<file path="config.mk">
export PLATFORM = asap7
export DESIGN_NAME = fifo_dut
export DESIGN_NICKNAME = d
export VERILOG_FILES = /design/src/rtl/fifo_dut.sv
export SDC_FILE = /design/constraint.sdc
export NUM_CORES = 1
export LEC_CHECK = 0
export BUFFER_PORTS_ARGS = -buffer_cell BUFx2_ASAP7_75t_R
export CORE_ASPECT_RATIO = 2
export CORE_MARGIN = 0.5
export CORE_UTILIZATION = 40
export CORNER = BC
export CTS_BUF_LIST = BUFx8_ASAP7_75t_R
export CTS_CLUSTER_SIZE = 20
export DETAILED_ROUTE_END_ITERATION = 6
export GPL_ROUTABILITY_DRIVEN = 0
export PLACE_DENSITY = 0.66
export SYNTH_ARGS = -nofsm -noshare
export SYNTH_HDL_FRONTEND = slang
export SYNTH_SLANG_ARGS = --single-unit
</file>
<file path="constraint.sdc">
# times in ps, capacitances in fF
create_clock -name clk -period 210 [get_ports clk]
set_input_delay 21 -clock clk [delete_from_list [all_inputs] [get_ports clk]]
set_output_delay 21 -clock clk [all_outputs]
set_load 1 [all_outputs]
</file>
<file path="src/rtl/fifo_dut.sv">
// Synchronous single-clock FIFO with registered status, data and error flags.
// Define FIFO_DUT_STICKY_FLAGS_EN to make under_flow/over_flow hold until reset.
module fifo_dut #(
  parameter int unsigned DATA_WIDTH = 8,
  parameter int unsigned DEPTH      = 16
) (
  input  logic                  clk,
  input  logic                  rst,
  input  logic                  wr_n,
  input  logic                  rd_n,
  input  logic [DATA_WIDTH-1:0] din,
  output logic [DATA_WIDTH-1:0] dout,
  output logic                  full,
  output logic                  empty,
  output logic                  under_flow,
  output logic                  over_flow
);

  localparam int unsigned AW = $clog2(DEPTH);
  localparam int unsigned CW = AW + 1;

  logic [DATA_WIDTH-1:0] mem [DEPTH];
  logic [AW-1:0]         wr_ptr_q, rd_ptr_q;
  logic [CW-1:0]         count_q, count_d;
  logic                  rd_acc, wr_acc, under_req, over_req;

  // A read on a full FIFO frees the slot the simultaneous write needs.
  always_comb begin
    rd_acc    = !rd_n && !empty;
    wr_acc    = !wr_n && (!full || rd_acc);
    under_req = !rd_n && empty;
    over_req  = !wr_n && full && !rd_acc;
    count_d   = count_q;
    unique case ({wr_acc, rd_acc})
      2'b10:   count_d = count_q + CW'(1);
      2'b01:   count_d = count_q - CW'(1);
      default: count_d = count_q;
    endcase
  end

  always_ff @(posedge clk or posedge rst) begin
    if (rst) begin
      wr_ptr_q   <= '0;
      rd_ptr_q   <= '0;
      count_q    <= '0;
      dout       <= '0;
      full       <= 1'b0;
      empty      <= 1'b1;
      under_flow <= 1'b0;
      over_flow  <= 1'b0;
    end else begin
      if (wr_acc) wr_ptr_q <= wr_ptr_q + AW'(1);
      if (rd_acc) begin
        rd_ptr_q <= rd_ptr_q + AW'(1);
        dout     <= mem[rd_ptr_q];
      end
      count_q <= count_d;
      full    <= (count_d == CW'(DEPTH));
      empty   <= (count_d == '0);
`ifdef FIFO_DUT_STICKY_FLAGS_EN
      under_flow <= under_flow | under_req;
      over_flow  <= over_flow | over_req;
`else
      under_flow <= under_req;
      over_flow  <= over_req;
`endif
    end
  end

  // Storage is deliberately not reset; stale words are unreachable via the pointers.
  always_ff @(posedge clk) begin
    if (wr_acc) mem[wr_ptr_q] <= din;
  end

endmodule

</file>
==> results of run 1 <==
==> final cells by class <==
type / instances / area [sq um]
Tie cell: 25 / 1.09
Tap cell: 172 / 5.02
Inverter: 80 / 3.63
Clock inverter: 13 / 0.816
Timing Repair Buffer: 73 / 7.35
Sequential cell: 153 / 46.8
Fill cell: 1333 / 153
Clock buffer: 18 / 3.15
Multi-Input combinational cell: 497 / 49.8
==> layer usage <==
metal	GRT usage [%]	wire, um
M7	0	0
M6	0	0
M5	2.41	47
M4	2.26	95
M3	20.7	1250
M2	16.4	734
==> through the flow <==
step,setup TNS [ps],setup slack [ps],cells,hold WS (ps),util (%)
6_report,-5.97,-3.03,1031,6.08,43.4
5_1_grt,-14.3,-7.24,1031,5.84,43.4
4_1_cts,-4.19,-2.24,1028,5.14,43.3
3_5_place_dp,-186,-6.39,991,38.9,41.7
3_3_place_gp,-18.3,-3.86,991,38.9,41.7
2_1_floorplan,-60.0,-26.5,822,15.5,-
==> final timing paths <==
kind	from	end	slack (ps)	cells past startpoint
max in group asynchronous	rst	dout[2]	141	5
max	empty	full	-3	7
min reg2reg	mem[2][7]	mem[2][7]	45	2
max reg2reg	empty	full	-3	7
min	din[0]	mem[4][0]	6	2
min in group asynchronous	rst	wr_ptr_q[0]	11	4
==> registers in the layout, summed over array words and instances (netlist names) <==
name,count
count_q,5
dout,8
empty,1
full,1
mem,128
over_flow,1
rd_ptr_q,4
under_flow,1
wr_ptr_q,4
==> kinds of logic (layout without fill, tap and decap cells) <==
group | Yosys count | in the layout
and+or+nand+nor | 257 | 257
AOI/OAI and AO/OA | 227 | 228
adders and majority gates | 1 | 1
xor gates and xnor gates | 11 | 11
buffers and inverters | 148 | 184
other | 1 | 25
DFF | 153 | 153
==> cell usage in the layout (no fill, tap or decap), drive strengths merged <==
cell type / instances
AO31: 1
OR4: 8
AND2: 21
AO221: 3
OR2: 4
XNOR2: 7
NAND2: 183
AO32: 7
DFFHQN: 128
AO211: 2
OR5: 16
OR3: 11
BUF: 91
TIEHI: 25
FA: 1
XOR2: 4
NOR2: 5
OA211: 55
OA21: 131
AO21: 20
INV: 93
AND3: 4
AOI22: 5
AND4: 5
OAI21: 4
DFFASRHQN: 25
==> power breakdown <==
| part | switching, mW | total [mW] | internal [mW] | leakage (nW) |
|---|---|---|---|---|
| clock network | 0.410 | 0.819 | 0.409 | 3.23 |
| logic | 1.19 | 2.77 | 1.58 | 47.3 |
| registers | 0.425 | 2.51 | 2.09 | 21.2 |
==> worst max-delay path, stage by stage, from the launching register on <==
cell	delay, ps
DFFASRHQNx1_ASAP7_75t_R	45
AND3x1_ASAP7_75t_R	19
FAx1_ASAP7_75t_R	26
BUFx3_ASAP7_75t_R	20
AND4x1_ASAP7_75t_R	27
AO211x2_ASAP7_75t_R	19
AO32x1_ASAP7_75t_R	21
AND4x1_ASAP7_75t_R	23
==> timing repair <==
action,in CTS,in global routing
gates resized for setup,0,3
setup buffers,2,1
hold endpoints to repair,12,0
setup endpoints to repair,2,130
hold buffers,4,0
pin swaps,4,3
cloned,0,2
==> reports/summary.json, run 1 <==
{
  "outcome": {"value": "finished, violations left"},
  "failed_checks": {"value": "setup timing"},
  "fmax": {"value": 4690, "unit": "MHz"},
  "cell_area_after_synthesis": {"value": 110, "unit": "sq um"},
  "detail_route.wirelength": {"value": 2130, "unit": "um"},
  "place_area": {"value": 113, "unit": "sq um"},
  "drc_marker_count_from_the_first_detailed_route_iteration": {"value": 162},
  "fin_nets": {"value": 860},
  "maxCapViolCount": {"value": 0},
  "timing.critical_path.to_type": {"value": "flip-flop"},
  "timing.final.crit_share": {"value": 101, "unit": "%"},
  "post_synth_and_or_nand_nor_area_fraction": {"value": 21.1, "unit": "%"},
  "diodes": {"value": 0},
  "synth.avg_cell_area": {"value": 0.137, "unit": "sq um"},
  "synth_top_area_share": {"value": 34.0, "unit": "%"},
  "drc": {"value": 0},
  "synth_top_area_cell": {"value": "DFFHQNx1_ASAP7_75t_R"},
  "routed-via-count": {"value": 6857},
  "post_synth_xor_area_fraction": {"value": 1.61, "unit": "%"},
  "ys_async_sr_fraction": {"value": 16.3, "unit": "%"},
  "design_power_total": {"value": 6.10, "unit": "mW"},
  "synth_commonest_cells": {"value": "183 x NAND2x1_ASAP7_75t_R, 130 x OA21x2_ASAP7_75t_R, 128 x DFFHQNx1_ASAP7_75t_R, 76 x INVx1_ASAP7_75t_R, 55 x OA211x2_ASAP7_75t_R"},
  "vdd_ir_max": {"value": 0.00917, "unit": "V"},
  "synth_cell_types": {"value": 32},
  "grt_pass1_wl": {"value": 3290, "unit": "um"},
  "cp_max_fo": {"value": 3},
  "post_drt_via_cell_ratio": {"value": 6.65},
  "synthCells": {"value": 798},
  "p_leak": {"value": 71.7, "unit": "nW"},
  "setup_viol": {"value": 2},
  "grt_usage": {"value": 8.71, "unit": "%"},
  "grt_pass1_vias": {"value": 6293},
  "grt-ovfl-total": {"value": 0},
  "post-route-cell-area": {"value": 118, "unit": "sq um"},
  "floorplan.die_area": {"value": 310, "unit": "sq um"},
  "die-width": {"value": 12.7, "unit": "um"},
  "number_of_max_slew_violations_in_the_final_report": {"value": 0},
  "synth_ff_type": {"value": "DFFHQNx1_ASAP7_75t_R"},
  "cts.htree.levels": {"value": 4},
  "std_cell_rows": {"value": 86},
  "start_util": {"value": 40.5, "unit": "%"},
  "timing.final.crit_period": {"value": 213, "unit": "ps"},
  "ys_seq_elements": {"value": 153},
  "criticalPathCategory": {"value": "flip-flop to flip-flop"},
  "worst_pin_slew": {"value": 78.4, "unit": "ps"},
  "cts_root_buffer": {"value": "BUFx8_ASAP7_75t_R"},
  "cts_tree": {"value": "built"},
  "synth_most_common_cell": {"value": "NAND2x1_ASAP7_75t_R"},
  "clock_sink_total": {"value": 153},
  "dp_hpwl": {"value": 1490, "unit": "um"},
  "worst_setup_path_start_kind": {"value": "flip-flop"},
  "synth-compound-area-share": {"value": 22.4, "unit": "%"},
  "drive_gt1_share": {"value": 38.5, "unit": "%"},
  "dominant_combinational_cell_family_by_area_after_synthesis": {"value": "compound AO/OA/AOI/OAI gates"},
  "routed_len_inst": {"value": 2.06, "unit": "um"},
  "cts_buffers": {"value": 17},
  "die_height": {"value": 24.4, "unit": "um"},
  "grt_setup_unrepaired": {"value": "yes"},
  "floorplan.io_pins": {"value": 24},
  "max_slew_margin": {"value": 75.5, "unit": "%"},
  "power_density_of_the_placed_cells": {"value": 51800, "unit": "mW/mm^2"},
  "grt_max_degree": {"value": 49},
  "area.growth.synth_to_final": {"value": 7.30, "unit": "%"},
  "drt.antenna.violating_nets": {"value": 0},
  "crit_arrival": {"value": 249, "unit": "ps"},
  "netlist_top_cells_area": {"value": "DFFHQNx1_ASAP7_75t_R 34%, NAND2x1_ASAP7_75t_R 15%, OA21x2_ASAP7_75t_R 12%"},
  "synth-warning-count": {"value": 1},
  "finalHoldViolCount": {"value": 0},
  "worst_endpoint_required_time": {"value": 246, "unit": "ps"},
  "yosysSeqAreaShare": {"value": 42.7, "unit": "%"},
  "clock_insertion_delay_at_the_later_pin_of_the_skew_report": {"value": 49, "unit": "ps"},
  "cts.clk_slew.worst_paths": {"value": 13, "unit": "ps"},
  "synth-adder-area-share": {"value": 0.186, "unit": "%"},
  "clock-skew-final": {"value": 3.99, "unit": "ps"},
  "worst_slack": {"value": -3.03, "unit": "ps"},
  "numPortBuffers": {"value": 23},
  "core": {"value": 271, "unit": "sq um"},
  "count_of_tritonroute_iterations_in_the_first_routing_pass": {"value": 3},
  "cts_buffer_depth": {"value": 2},
  "min_path_type": {"value": "primary input to flip-flop"}
}
(Power assumes the default switching activity.)
==> run 2, diff against run 1 <==
- CORE_UTILIZATION: 40 -> 42
- MAX_ROUTING_LAYER: unset -> M5
- PLACE_DENSITY: 0.66 -> 0.68
==> run 2 against run 1 <==
Against the previous run: the run still ends with setup timing unresolved; setup slack better by 2.5 ps; combinational power about the same; sequential cell count unchanged; clock power up 2%; via count up 1.6%; hold slack worse by 4.3 ps; sequential share of layout area up 0.19 points; routed wire length down 5.6%; clock skew down 0.62 ps; final cell count down 0.78%; critical endpoint unchanged; largest power group unchanged.
==> reports/summary.json, run 2 (synthesis gave the netlist of run 1 again) <==
{
  "worstReg2RegStart": {"value": "empty"},
  "criticalPathCategory": {"value": "flip-flop to flip-flop"},
  "vdd_ir_max": {"value": 0.00979, "unit": "V", "change": "+6.8%"},
  "dp_hpwl": {"value": 1350, "unit": "um", "change": "-9.7%"},
  "mostFrequentLayoutCell": {"value": "NAND2x1_ASAP7_75t_R"},
  "worst_setup_path_start_kind": {"value": "flip-flop"},
  "cts_tree": {"value": "built"},
  "start_util": {"value": 42.6, "unit": "%", "change": "+2.1 points"},
  "cts.clk_slew.worst_paths": {"value": 13, "unit": "ps", "change": "about the same"},
  "outcome": {"value": "finished, violations left"},
  "m4RoutedLength": {"value": 158, "unit": "um", "change": "+66%"},
  "setup.worst_path.start": {"value": "empty"},
  "std_cell_rows": {"value": 84, "change": "-2.3%"},
  "maxCapViolCount": {"value": 0, "change": "unchanged"},
  "largest_registers": {"value": "mem x128, dout x8, count_q x5"},
  "max_reg_flops": {"value": 128, "change": "unchanged"},
  "floorplan.die_area": {"value": 296, "unit": "sq um", "change": "-4.5%"},
  "timing.critical_path.to_type": {"value": "flip-flop"},
  "core": {"value": 257, "unit": "sq um", "change": "-5.0%"},
  "crit_arrival": {"value": 246, "unit": "ps", "change": "-2 ps"},
  "routed-via-count": {"value": 6965, "change": "+1.6%"},
  "drive_gt1_share": {"value": 38.2, "unit": "%", "change": "-0.29 points"},
  "clock-skew-final": {"value": 3.38, "unit": "ps", "change": "-0.617 ps"},
  "numPortBuffers": {"value": 23, "change": "unchanged"},
  "timing.final.crit_period": {"value": 211, "unit": "ps", "change": "-2.46 ps"},
  "grt_pass1_wl": {"value": 3170, "unit": "um", "change": "-3.6%"},
  "layout.area.seq": {"value": 46.8, "unit": "sq um", "change": "unchanged"},
  "grt_usage": {"value": 11.2, "unit": "%", "change": "+2.5 points"},
  "clock_insertion_delay_at_the_later_pin_of_the_skew_report": {"value": 49, "unit": "ps", "change": "about the same"},
  "failed_checks": {"value": "setup timing"},
  "worst_pin_slew": {"value": 90.7, "unit": "ps", "change": "+12.4 ps"},
  "multi_input_comb_area": {"value": 49.8, "unit": "sq um", "change": "about the same"},
  "detail_route.wirelength": {"value": 2010, "unit": "um", "change": "-5.6%"},
  "fin_nets": {"value": 855, "change": "-0.58%"},
  "clock_sink_total": {"value": 153, "change": "unchanged"},
  "fmax": {"value": 4750, "unit": "MHz", "change": "+1.2%"},
  "max_slew_margin": {"value": 71.6, "unit": "%", "change": "-3.9 points"},
  "finalHoldViolCount": {"value": 0, "change": "unchanged"},
  "power_density_of_the_placed_cells": {"value": 52000, "unit": "mW/mm^2", "change": "+0.26%"},
  "layout_common_cells": {"value": "183 x NAND2x1_ASAP7_75t_R, 131 x OA21x2_ASAP7_75t_R, 128 x DFFHQNx1_ASAP7_75t_R, 79 x INVx1_ASAP7_75t_R, 55 x OA211x2_ASAP7_75t_R"},
  "grt_max_degree": {"value": 34, "change": "-31%"},
  "finalNonFillerCells": {"value": 1023, "change": "-0.78%"},
  "cts_buffer_depth": {"value": 2, "change": "unchanged"},
  "die-width": {"value": 12.4, "unit": "um", "change": "-2.2%"},
  "timing.final.crit_share": {"value": 100, "unit": "%", "change": "-1.2 points"},
  "routed_len_inst": {"value": 1.96, "unit": "um", "change": "-4.9%"},
  "holdWs": {"value": 1.77, "unit": "ps", "change": "-4.31 ps"},
  "min_path_type": {"value": "primary input to asynchronous set/reset pin"},
  "placed_cell_count": {"value": 985, "change": "-0.61%"},
  "final_core_util": {"value": 45.5, "unit": "%", "change": "+2.1 points"},
  "drc_marker_count_from_the_first_detailed_route_iteration": {"value": 169, "change": "+4.3%"},
  "grt_setup_unrepaired": {"value": "yes"},
  "worst_slack": {"value": -0.568, "unit": "ps", "change": "+2.46 ps"},
  "p_leak": {"value": 71.2, "unit": "nW", "change": "-0.71%"},
  "cts_root_buffer": {"value": "BUFx8_ASAP7_75t_R"},
  "top_register_by_number_of_flip_flops": {"value": "mem"},
  "area.growth.synth_to_final": {"value": 6.79, "unit": "%"},
  "post_drt_via_cell_ratio": {"value": 6.81, "change": "+2.4%"},
  "route.top_layer_used": {"value": "M5"},
  "cp_max_fo": {"value": 3, "change": "unchanged"},
  "grt-ovfl-total": {"value": 0, "change": "unchanged"},
  "drt.antenna.violating_nets": {"value": 0, "change": "unchanged"},
  "worst_endpoint_required_time": {"value": 246, "unit": "ps", "change": "about the same"},
  "amount_of_wire_on_m3_after_detailed_routing": {"value": 998, "unit": "um", "change": "-20%"},
  "cts.htree.levels": {"value": 4, "change": "unchanged"},
  "count_of_tritonroute_iterations_in_the_first_routing_pass": {"value": 4, "change": "+1"},
  "cts_buffers": {"value": 17, "change": "unchanged"},
  "setup_viol": {"value": 1, "change": "-1"},
  "diodes": {"value": 0, "change": "unchanged"},
  "fillers": {"value": 1251, "change": "-6.2%"},
  "m2_routed_length": {"value": 827, "unit": "um", "change": "+13%"},
  "grt_pass1_vias": {"value": 6237, "change": "-0.89%"},
  "number_of_max_slew_violations_in_the_final_report": {"value": 0, "change": "unchanged"},
  "drc": {"value": 0, "change": "unchanged"},
  "floorplan.io_pins": {"value": 24, "change": "unchanged"},
  "die_height": {"value": 23.8, "unit": "um", "change": "-2.3%"}
}
[run 2: cell types whose count changed in the layout (fill, tap and decap cells not counted), sizes merged]
| cell | change |
|---|---|
| BUF | -4 |
[run 2: critical path: stages, from the launching register on]
cell                     delay (ps)
DFFASRHQNx1_ASAP7_75t_R          43
AND3x2_ASAP7_75t_R               20
FAx1_ASAP7_75t_R                 25
AND3x1_ASAP7_75t_R               21
AND4x1_ASAP7_75t_R               23
AO31x2_ASAP7_75t_R               19
XOR2x2_ASAP7_75t_R               21
INVx2_ASAP7_75t_R                 6
AND4x1_ASAP7_75t_R               19
[run 2: layer usage]
metal,vias to the layer above,global-route usage (%)
M2,3905,21.2
M7,-,-
M5,0,1.96
M3,314,17.0
M1,2718,-
M4,28,2.04
M6,0,-
[run 2: worst paths after layout]
kind | slack (ps) | cells after the start | end
min in group clk | 3 | 4 | under_flow
setup / recovery | -0.6 | 8 | full
setup reg to reg | -0.6 | 8 | full
hold reg to reg | 45 | 2 | mem[0][2]
hold / removal | 2 | 3 | count_q[1]
max in group asynchronous | 147 | 4 | dout[6]
[run 2: area by class of cell]
type | instances | share of cell area (%)
Clock buffer | 19 | 2.84
Clock inverter | 13 | 0.685
Sequential cell | 153 | 40.0
Tie cell | 25 | 0.934
Multi-Input combinational cell | 497 | 42.5
Inverter | 80 | 3.10
Timing Repair Buffer | 68 | 5.75
Tap cell | 168 | 4.18
[run 2: stage by stage]
step                      setup TNS, ps  worst slack [ps]  power [mW]  area [sq um]
final                            -0.568            -0.568        6.08           117
after global routing              -8.67             -4.84        6.28           117
after CTS                         -2.60             -1.50        6.08           117
after detailed placement          -2.37             -1.41        5.25           112
after global placement                0              1.32        5.23           112
after floorplan                   -60.0             -26.5        4.98           111
[run 2: power breakdown]
part / total, mW / internal (mW) / switching [mW]
clock: 0.835 / 0.429 / 0.406
combinational: 2.74 / 1.56 / 1.19
sequential: 2.51 / 2.09 / 0.420
[run 2: timing repair]
action,4_1_cts,5_1_grt
setup buffers,1,1
hold endpoints to repair,14,0
gates resized for setup,0,2
pin swaps,1,5
gates cloned,0,1
hold buffers,3,0
setup endpoints to repair,2,96
==> run 3, diff against run 2 <==
- ABC_AREA: unset -> 1
==> run 3 against run 2 <==
Against the previous run: the flow now finishes without violations; register-to-register slack better by 2 ps; setup slack better by 2.0 ps; synthesized cell count up 6.3%; via count up 2.0%; largest cell class unchanged; largest power group unchanged.
==> reports/summary.json, run 3 <==
{
  "synth_commonest_cells": {"value": "163 x AO21x1_ASAP7_75t_R, 128 x DFFHQNx1_ASAP7_75t_R, 107 x NAND2x1_ASAP7_75t_R, 101 x INVx1_ASAP7_75t_R, 92 x NOR2x1_ASAP7_75t_R"},
  "netlist_top_cells_area": {"value": "DFFHQNx1_ASAP7_75t_R 34%, AO21x1_ASAP7_75t_R 13%, DFFASRHQNx1_ASAP7_75t_R 8.7%"},
  "clock_sink_total": {"value": 153, "change": "unchanged"},
  "maxCapViolCount": {"value": 0, "change": "unchanged"},
  "grt_pass1_wl": {"value": 3230, "unit": "um", "change": "+1.7%"},
  "worst_setup_path_start_kind": {"value": "flip-flop"},
  "power_density_of_the_placed_cells": {"value": 49400, "unit": "mW/mm^2", "change": "-4.9%"},
  "detail_route.wirelength": {"value": 2050, "unit": "um", "change": "+2.0%"},
  "holdWs": {"value": 2.47, "unit": "ps", "change": "+0.691 ps"},
  "synth.avg_cell_area": {"value": 0.129, "unit": "sq um", "change": "-6.0%"},
  "synth-warning-count": {"value": 1, "change": "unchanged"},
  "clock-skew-final": {"value": 5.45, "unit": "ps", "change": "+2.08 ps"},
  "drt.antenna.violating_nets": {"value": 0, "change": "unchanged"},
  "comb_power_share": {"value": 46.8, "unit": "%", "change": "+1.7 points"},
  "grt_pass1_vias": {"value": 6478, "change": "+3.9%"},
  "grt_usage": {"value": 11.5, "unit": "%", "change": "+0.27 points"},
  "outcome": {"value": "complete, no violations"},
  "diodes": {"value": 0, "change": "unchanged"},
  "die-width": {"value": 12.4, "unit": "um", "change": "about the same"},
  "worst_slack": {"value": 1.43, "unit": "ps", "change": "+2.00 ps"},
  "ys_seq_elements": {"value": 153, "change": "unchanged"},
  "layout_common_cells": {"value": "163 x AO21x1_ASAP7_75t_R, 128 x DFFHQNx1_ASAP7_75t_R, 104 x INVx1_ASAP7_75t_R, 104 x NAND2x1_ASAP7_75t_R, 92 x NOR2x1_ASAP7_75t_R"},
  "min_path_type": {"value": "primary input to flip-flop"},
  "m2_routed_length": {"value": 834, "unit": "um", "change": "+0.85%"},
  "die_height": {"value": 23.8, "unit": "um", "change": "about the same"},
  "grt_setup_unrepaired": {"value": "yes"},
  "max_reg_flops": {"value": 128, "change": "unchanged"},
  "synth_most_common_cell": {"value": "AO21x1_ASAP7_75t_R"},
  "drc_marker_count_from_the_first_detailed_route_iteration": {"value": 139, "change": "-18%"},
  "cp_max_fo": {"value": 3, "change": "unchanged"},
  "final_core_util": {"value": 47.1, "unit": "%", "change": "+1.6 points"},
  "floorplan.io_pins": {"value": 24, "change": "unchanged"},
  "cts.htree.levels": {"value": 4, "change": "unchanged"},
  "clock_insertion_delay_at_the_later_pin_of_the_skew_report": {"value": 50, "unit": "ps", "change": "about the same"},
  "grt-ovfl-total": {"value": 0, "change": "unchanged"},
  "fmax": {"value": 4790, "unit": "MHz", "change": "+0.96%"},
  "mostFrequentLayoutCell": {"value": "AO21x1_ASAP7_75t_R"},
  "net-switching-power": {"value": 2.18, "unit": "mW", "change": "+8.3%"},
  "synth_top_area_share": {"value": 34.1, "unit": "%", "change": "about the same"},
  "timing.final.crit_share": {"value": 99.3, "unit": "%", "change": "-0.95 points"},
  "crit_arrival": {"value": 252, "unit": "ps", "change": "+6 ps"},
  "drc": {"value": 0, "change": "unchanged"},
  "drive_gt1_share": {"value": 22.6, "unit": "%", "change": "-16 points"},
  "dp_worst_setup_slack": {"value": 1.34, "unit": "ps", "change": "+2.75 ps"},
  "swShare": {"value": 36.4, "unit": "%", "change": "+3.3 points"},
  "setup-tns-final": {"value": 0, "unit": "ps", "change": "+0.568 ps"},
  "p_leak": {"value": 66.8, "unit": "nW", "change": "-6.2%"},
  "cts_root_buffer": {"value": "BUFx8_ASAP7_75t_R"},
  "routed-via-count": {"value": 7107, "change": "+2.0%"},
  "number_of_max_slew_violations_in_the_final_report": {"value": 0, "change": "unchanged"},
  "vdd_ir_max": {"value": 0.00994, "unit": "V", "change": "+1.5%"},
  "post_drt_via_cell_ratio": {"value": 6.55, "change": "-3.8%"},
  "start_util": {"value": 42.6, "unit": "%", "change": "about the same"},
  "timing.final.crit_period": {"value": 209, "unit": "ps", "change": "-2.00 ps"},
  "finalHoldViolCount": {"value": 0, "change": "unchanged"},
  "worst_endpoint_required_time": {"value": 253, "unit": "ps", "change": "+8 ps"},
  "reg_power_share": {"value": 39.1, "unit": "%", "change": "-2.1 points"},
  "cts_buffers": {"value": 17, "change": "unchanged"},
  "routed_len_inst": {"value": 1.89, "unit": "um", "change": "-3.8%"},
  "synthCells": {"value": 848, "change": "+6.3%"},
  "cell_area_after_synthesis": {"value": 110, "unit": "sq um", "change": "about the same"},
  "cts_tree": {"value": "built"},
  "floorplan.die_area": {"value": 296, "unit": "sq um", "change": "about the same"},
  "grt_max_degree": {"value": 55, "change": "+62%"},
  "cts_buffer_depth": {"value": 2, "change": "unchanged"},
  "share_clk_of_total_power": {"value": 14.2, "unit": "%", "change": "+0.5 points"},
  "yosysSeqAreaShare": {"value": 42.7, "unit": "%", "change": "about the same"},
  "amount_of_wire_on_m3_after_detailed_routing": {"value": 1090, "unit": "um", "change": "+8.8%"},
  "cts.clk_slew.worst_paths": {"value": 14, "unit": "ps", "change": "about the same"},
  "setup_viol": {"value": 0, "change": "-1"},
  "std_cell_rows": {"value": 84, "change": "unchanged"},
  "largest_registers": {"value": "mem x128, dout x8, count_q x5"},
  "dp_hpwl": {"value": 1420, "unit": "um", "change": "+5.2%"},
  "max_slew_margin": {"value": 69.2, "unit": "%", "change": "-2.4 points"},
  "top_register_by_number_of_flip_flops": {"value": "mem"},
  "timing.critical_path.to_type": {"value": "flip-flop"},
  "synth_top_area_cell": {"value": "DFFHQNx1_ASAP7_75t_R"},
  "fillers": {"value": 1323, "change": "+5.8%"},
  "synth_cell_types": {"value": 31, "change": "-3.1%"},
  "synth_ff_type": {"value": "DFFHQNx1_ASAP7_75t_R"},
  "cellInternalPower": {"value": 3.81, "unit": "mW", "change": "-6.3%"},
  "area.growth.synth_to_final": {"value": 10.7, "unit": "%"},
  "m4RoutedLength": {"value": 103, "unit": "um", "change": "-35%"},
  "worst_pin_slew": {"value": 98.5, "unit": "ps", "change": "+7.77 ps"},
  "numPortBuffers": {"value": 23, "change": "unchanged"},
  "criticalPathCategory": {"value": "flip-flop to flip-flop"},
  "core": {"value": 257, "unit": "sq um", "change": "unchanged"},
  "ys_async_sr_fraction": {"value": 16.3, "unit": "%", "change": "unchanged"},
  "count_of_tritonroute_iterations_in_the_first_routing_pass": {"value": 3, "change": "-1"},
  "fin_nets": {"value": 917, "change": "+7.3%"}
}
run 3: worst paths after layout:
path,cells after the start,to,slack (ps),start
min in group asynchronous,4,count_q[2],9,rst
worst min-delay path,2,mem[12][3],2,din[3]
worst min register to register,1,mem[15][1],36,mem[15][1]
worst max register to register,11,empty,1,empty
max in group asynchronous,5,dout[4],144,rst
worst max-delay path,11,empty,1,empty
run 3: repair_timing:
action	in CTS	in global routing
pin swaps	2	13
setup endpoints to repair	1	5
gates resized for setup	0	1
setup buffers	2	6
hold buffers	9	0
hold endpoints to repair	32	0
run 3: power groups by stage:
stage	logic, mW	registers, mW	clock network [mW]
4_1_cts	2.79	2.34	0.857
6_report	2.80	2.34	0.849
2_1_floorplan	2.47	2.34	0
3_5_place_dp	2.77	2.38	0
3_3_place_gp	2.75	2.38	0
5_1_grt	2.93	2.37	0.887
run 3: worst max-delay path, stage by stage, from the launching register on:
cell and delay (ps):
DFFASRHQNx1_ASAP7_75t_R 53, BUFx6f_ASAP7_75t_R 21, NAND3x2_ASAP7_75t_R 10, INVx2_ASAP7_75t_R 9, FAx1_ASAP7_75t_R 20, INVx1_ASAP7_75t_R 15, NAND3x1_ASAP7_75t_R 17, OAI21x1_ASAP7_75t_R 11
NAND2x1_ASAP7_75t_R 15, INVx1_ASAP7_75t_R 8, OAI21x1_ASAP7_75t_R 12, NOR2x1_ASAP7_75t_R 12
run 3: through the flow:
step | cells | area (sq um) | power, mW
CTS | 1079 | 121 | 6.00
global route | 1085 | 121 | 6.18
finish | 1085 | 121 | 5.99
detailed placement | 1036 | 115 | 5.15
floorplan | 872 | 111 | 4.81
global placement | 1036 | 115 | 5.12
run 3: cell type report:
class / instances / area (sq um) / share of cell area [%]
Sequential cell: 153 / 46.8 / 38.6
Clock buffer: 18 / 3.15 / 2.60
Tie cell: 25 / 1.09 / 0.902
Timing Repair Buffer: 63 / 6.09 / 5.03
Clock inverter: 14 / 1.04 / 0.854
Inverter: 107 / 4.80 / 3.96
Multi-Input combinational cell: 537 / 53.4 / 44.0
Tap cell: 168 / 4.90 / 4.04
run 3: cells by family after synthesis:
family / count (synthesis) / synth area share [%]
other: 1 / 0.0399
adders and majority gates: 1 / 0.186
and+or+nand+nor: 237 / 21.0
xor gates and xnor gates: 8 / 1.17
AOI/OAI and AO/OA: 291 / 26.3
buffers and inverters: 157 / 8.65
DFF: 153 / 42.7
run 3: routing by layer:
metal | vias to the layer above | part of all wire (%) | global-route usage, %
M1 | 2818 | - | -
M5 | 0 | 1.3 | 1.78
M2 | 4026 | 41 | 20.2
M4 | 23 | 5.0 | 1.82
M7 | - | 0 | -
M3 | 240 | 53 | 19.0
M6 | 0 | 0 | -
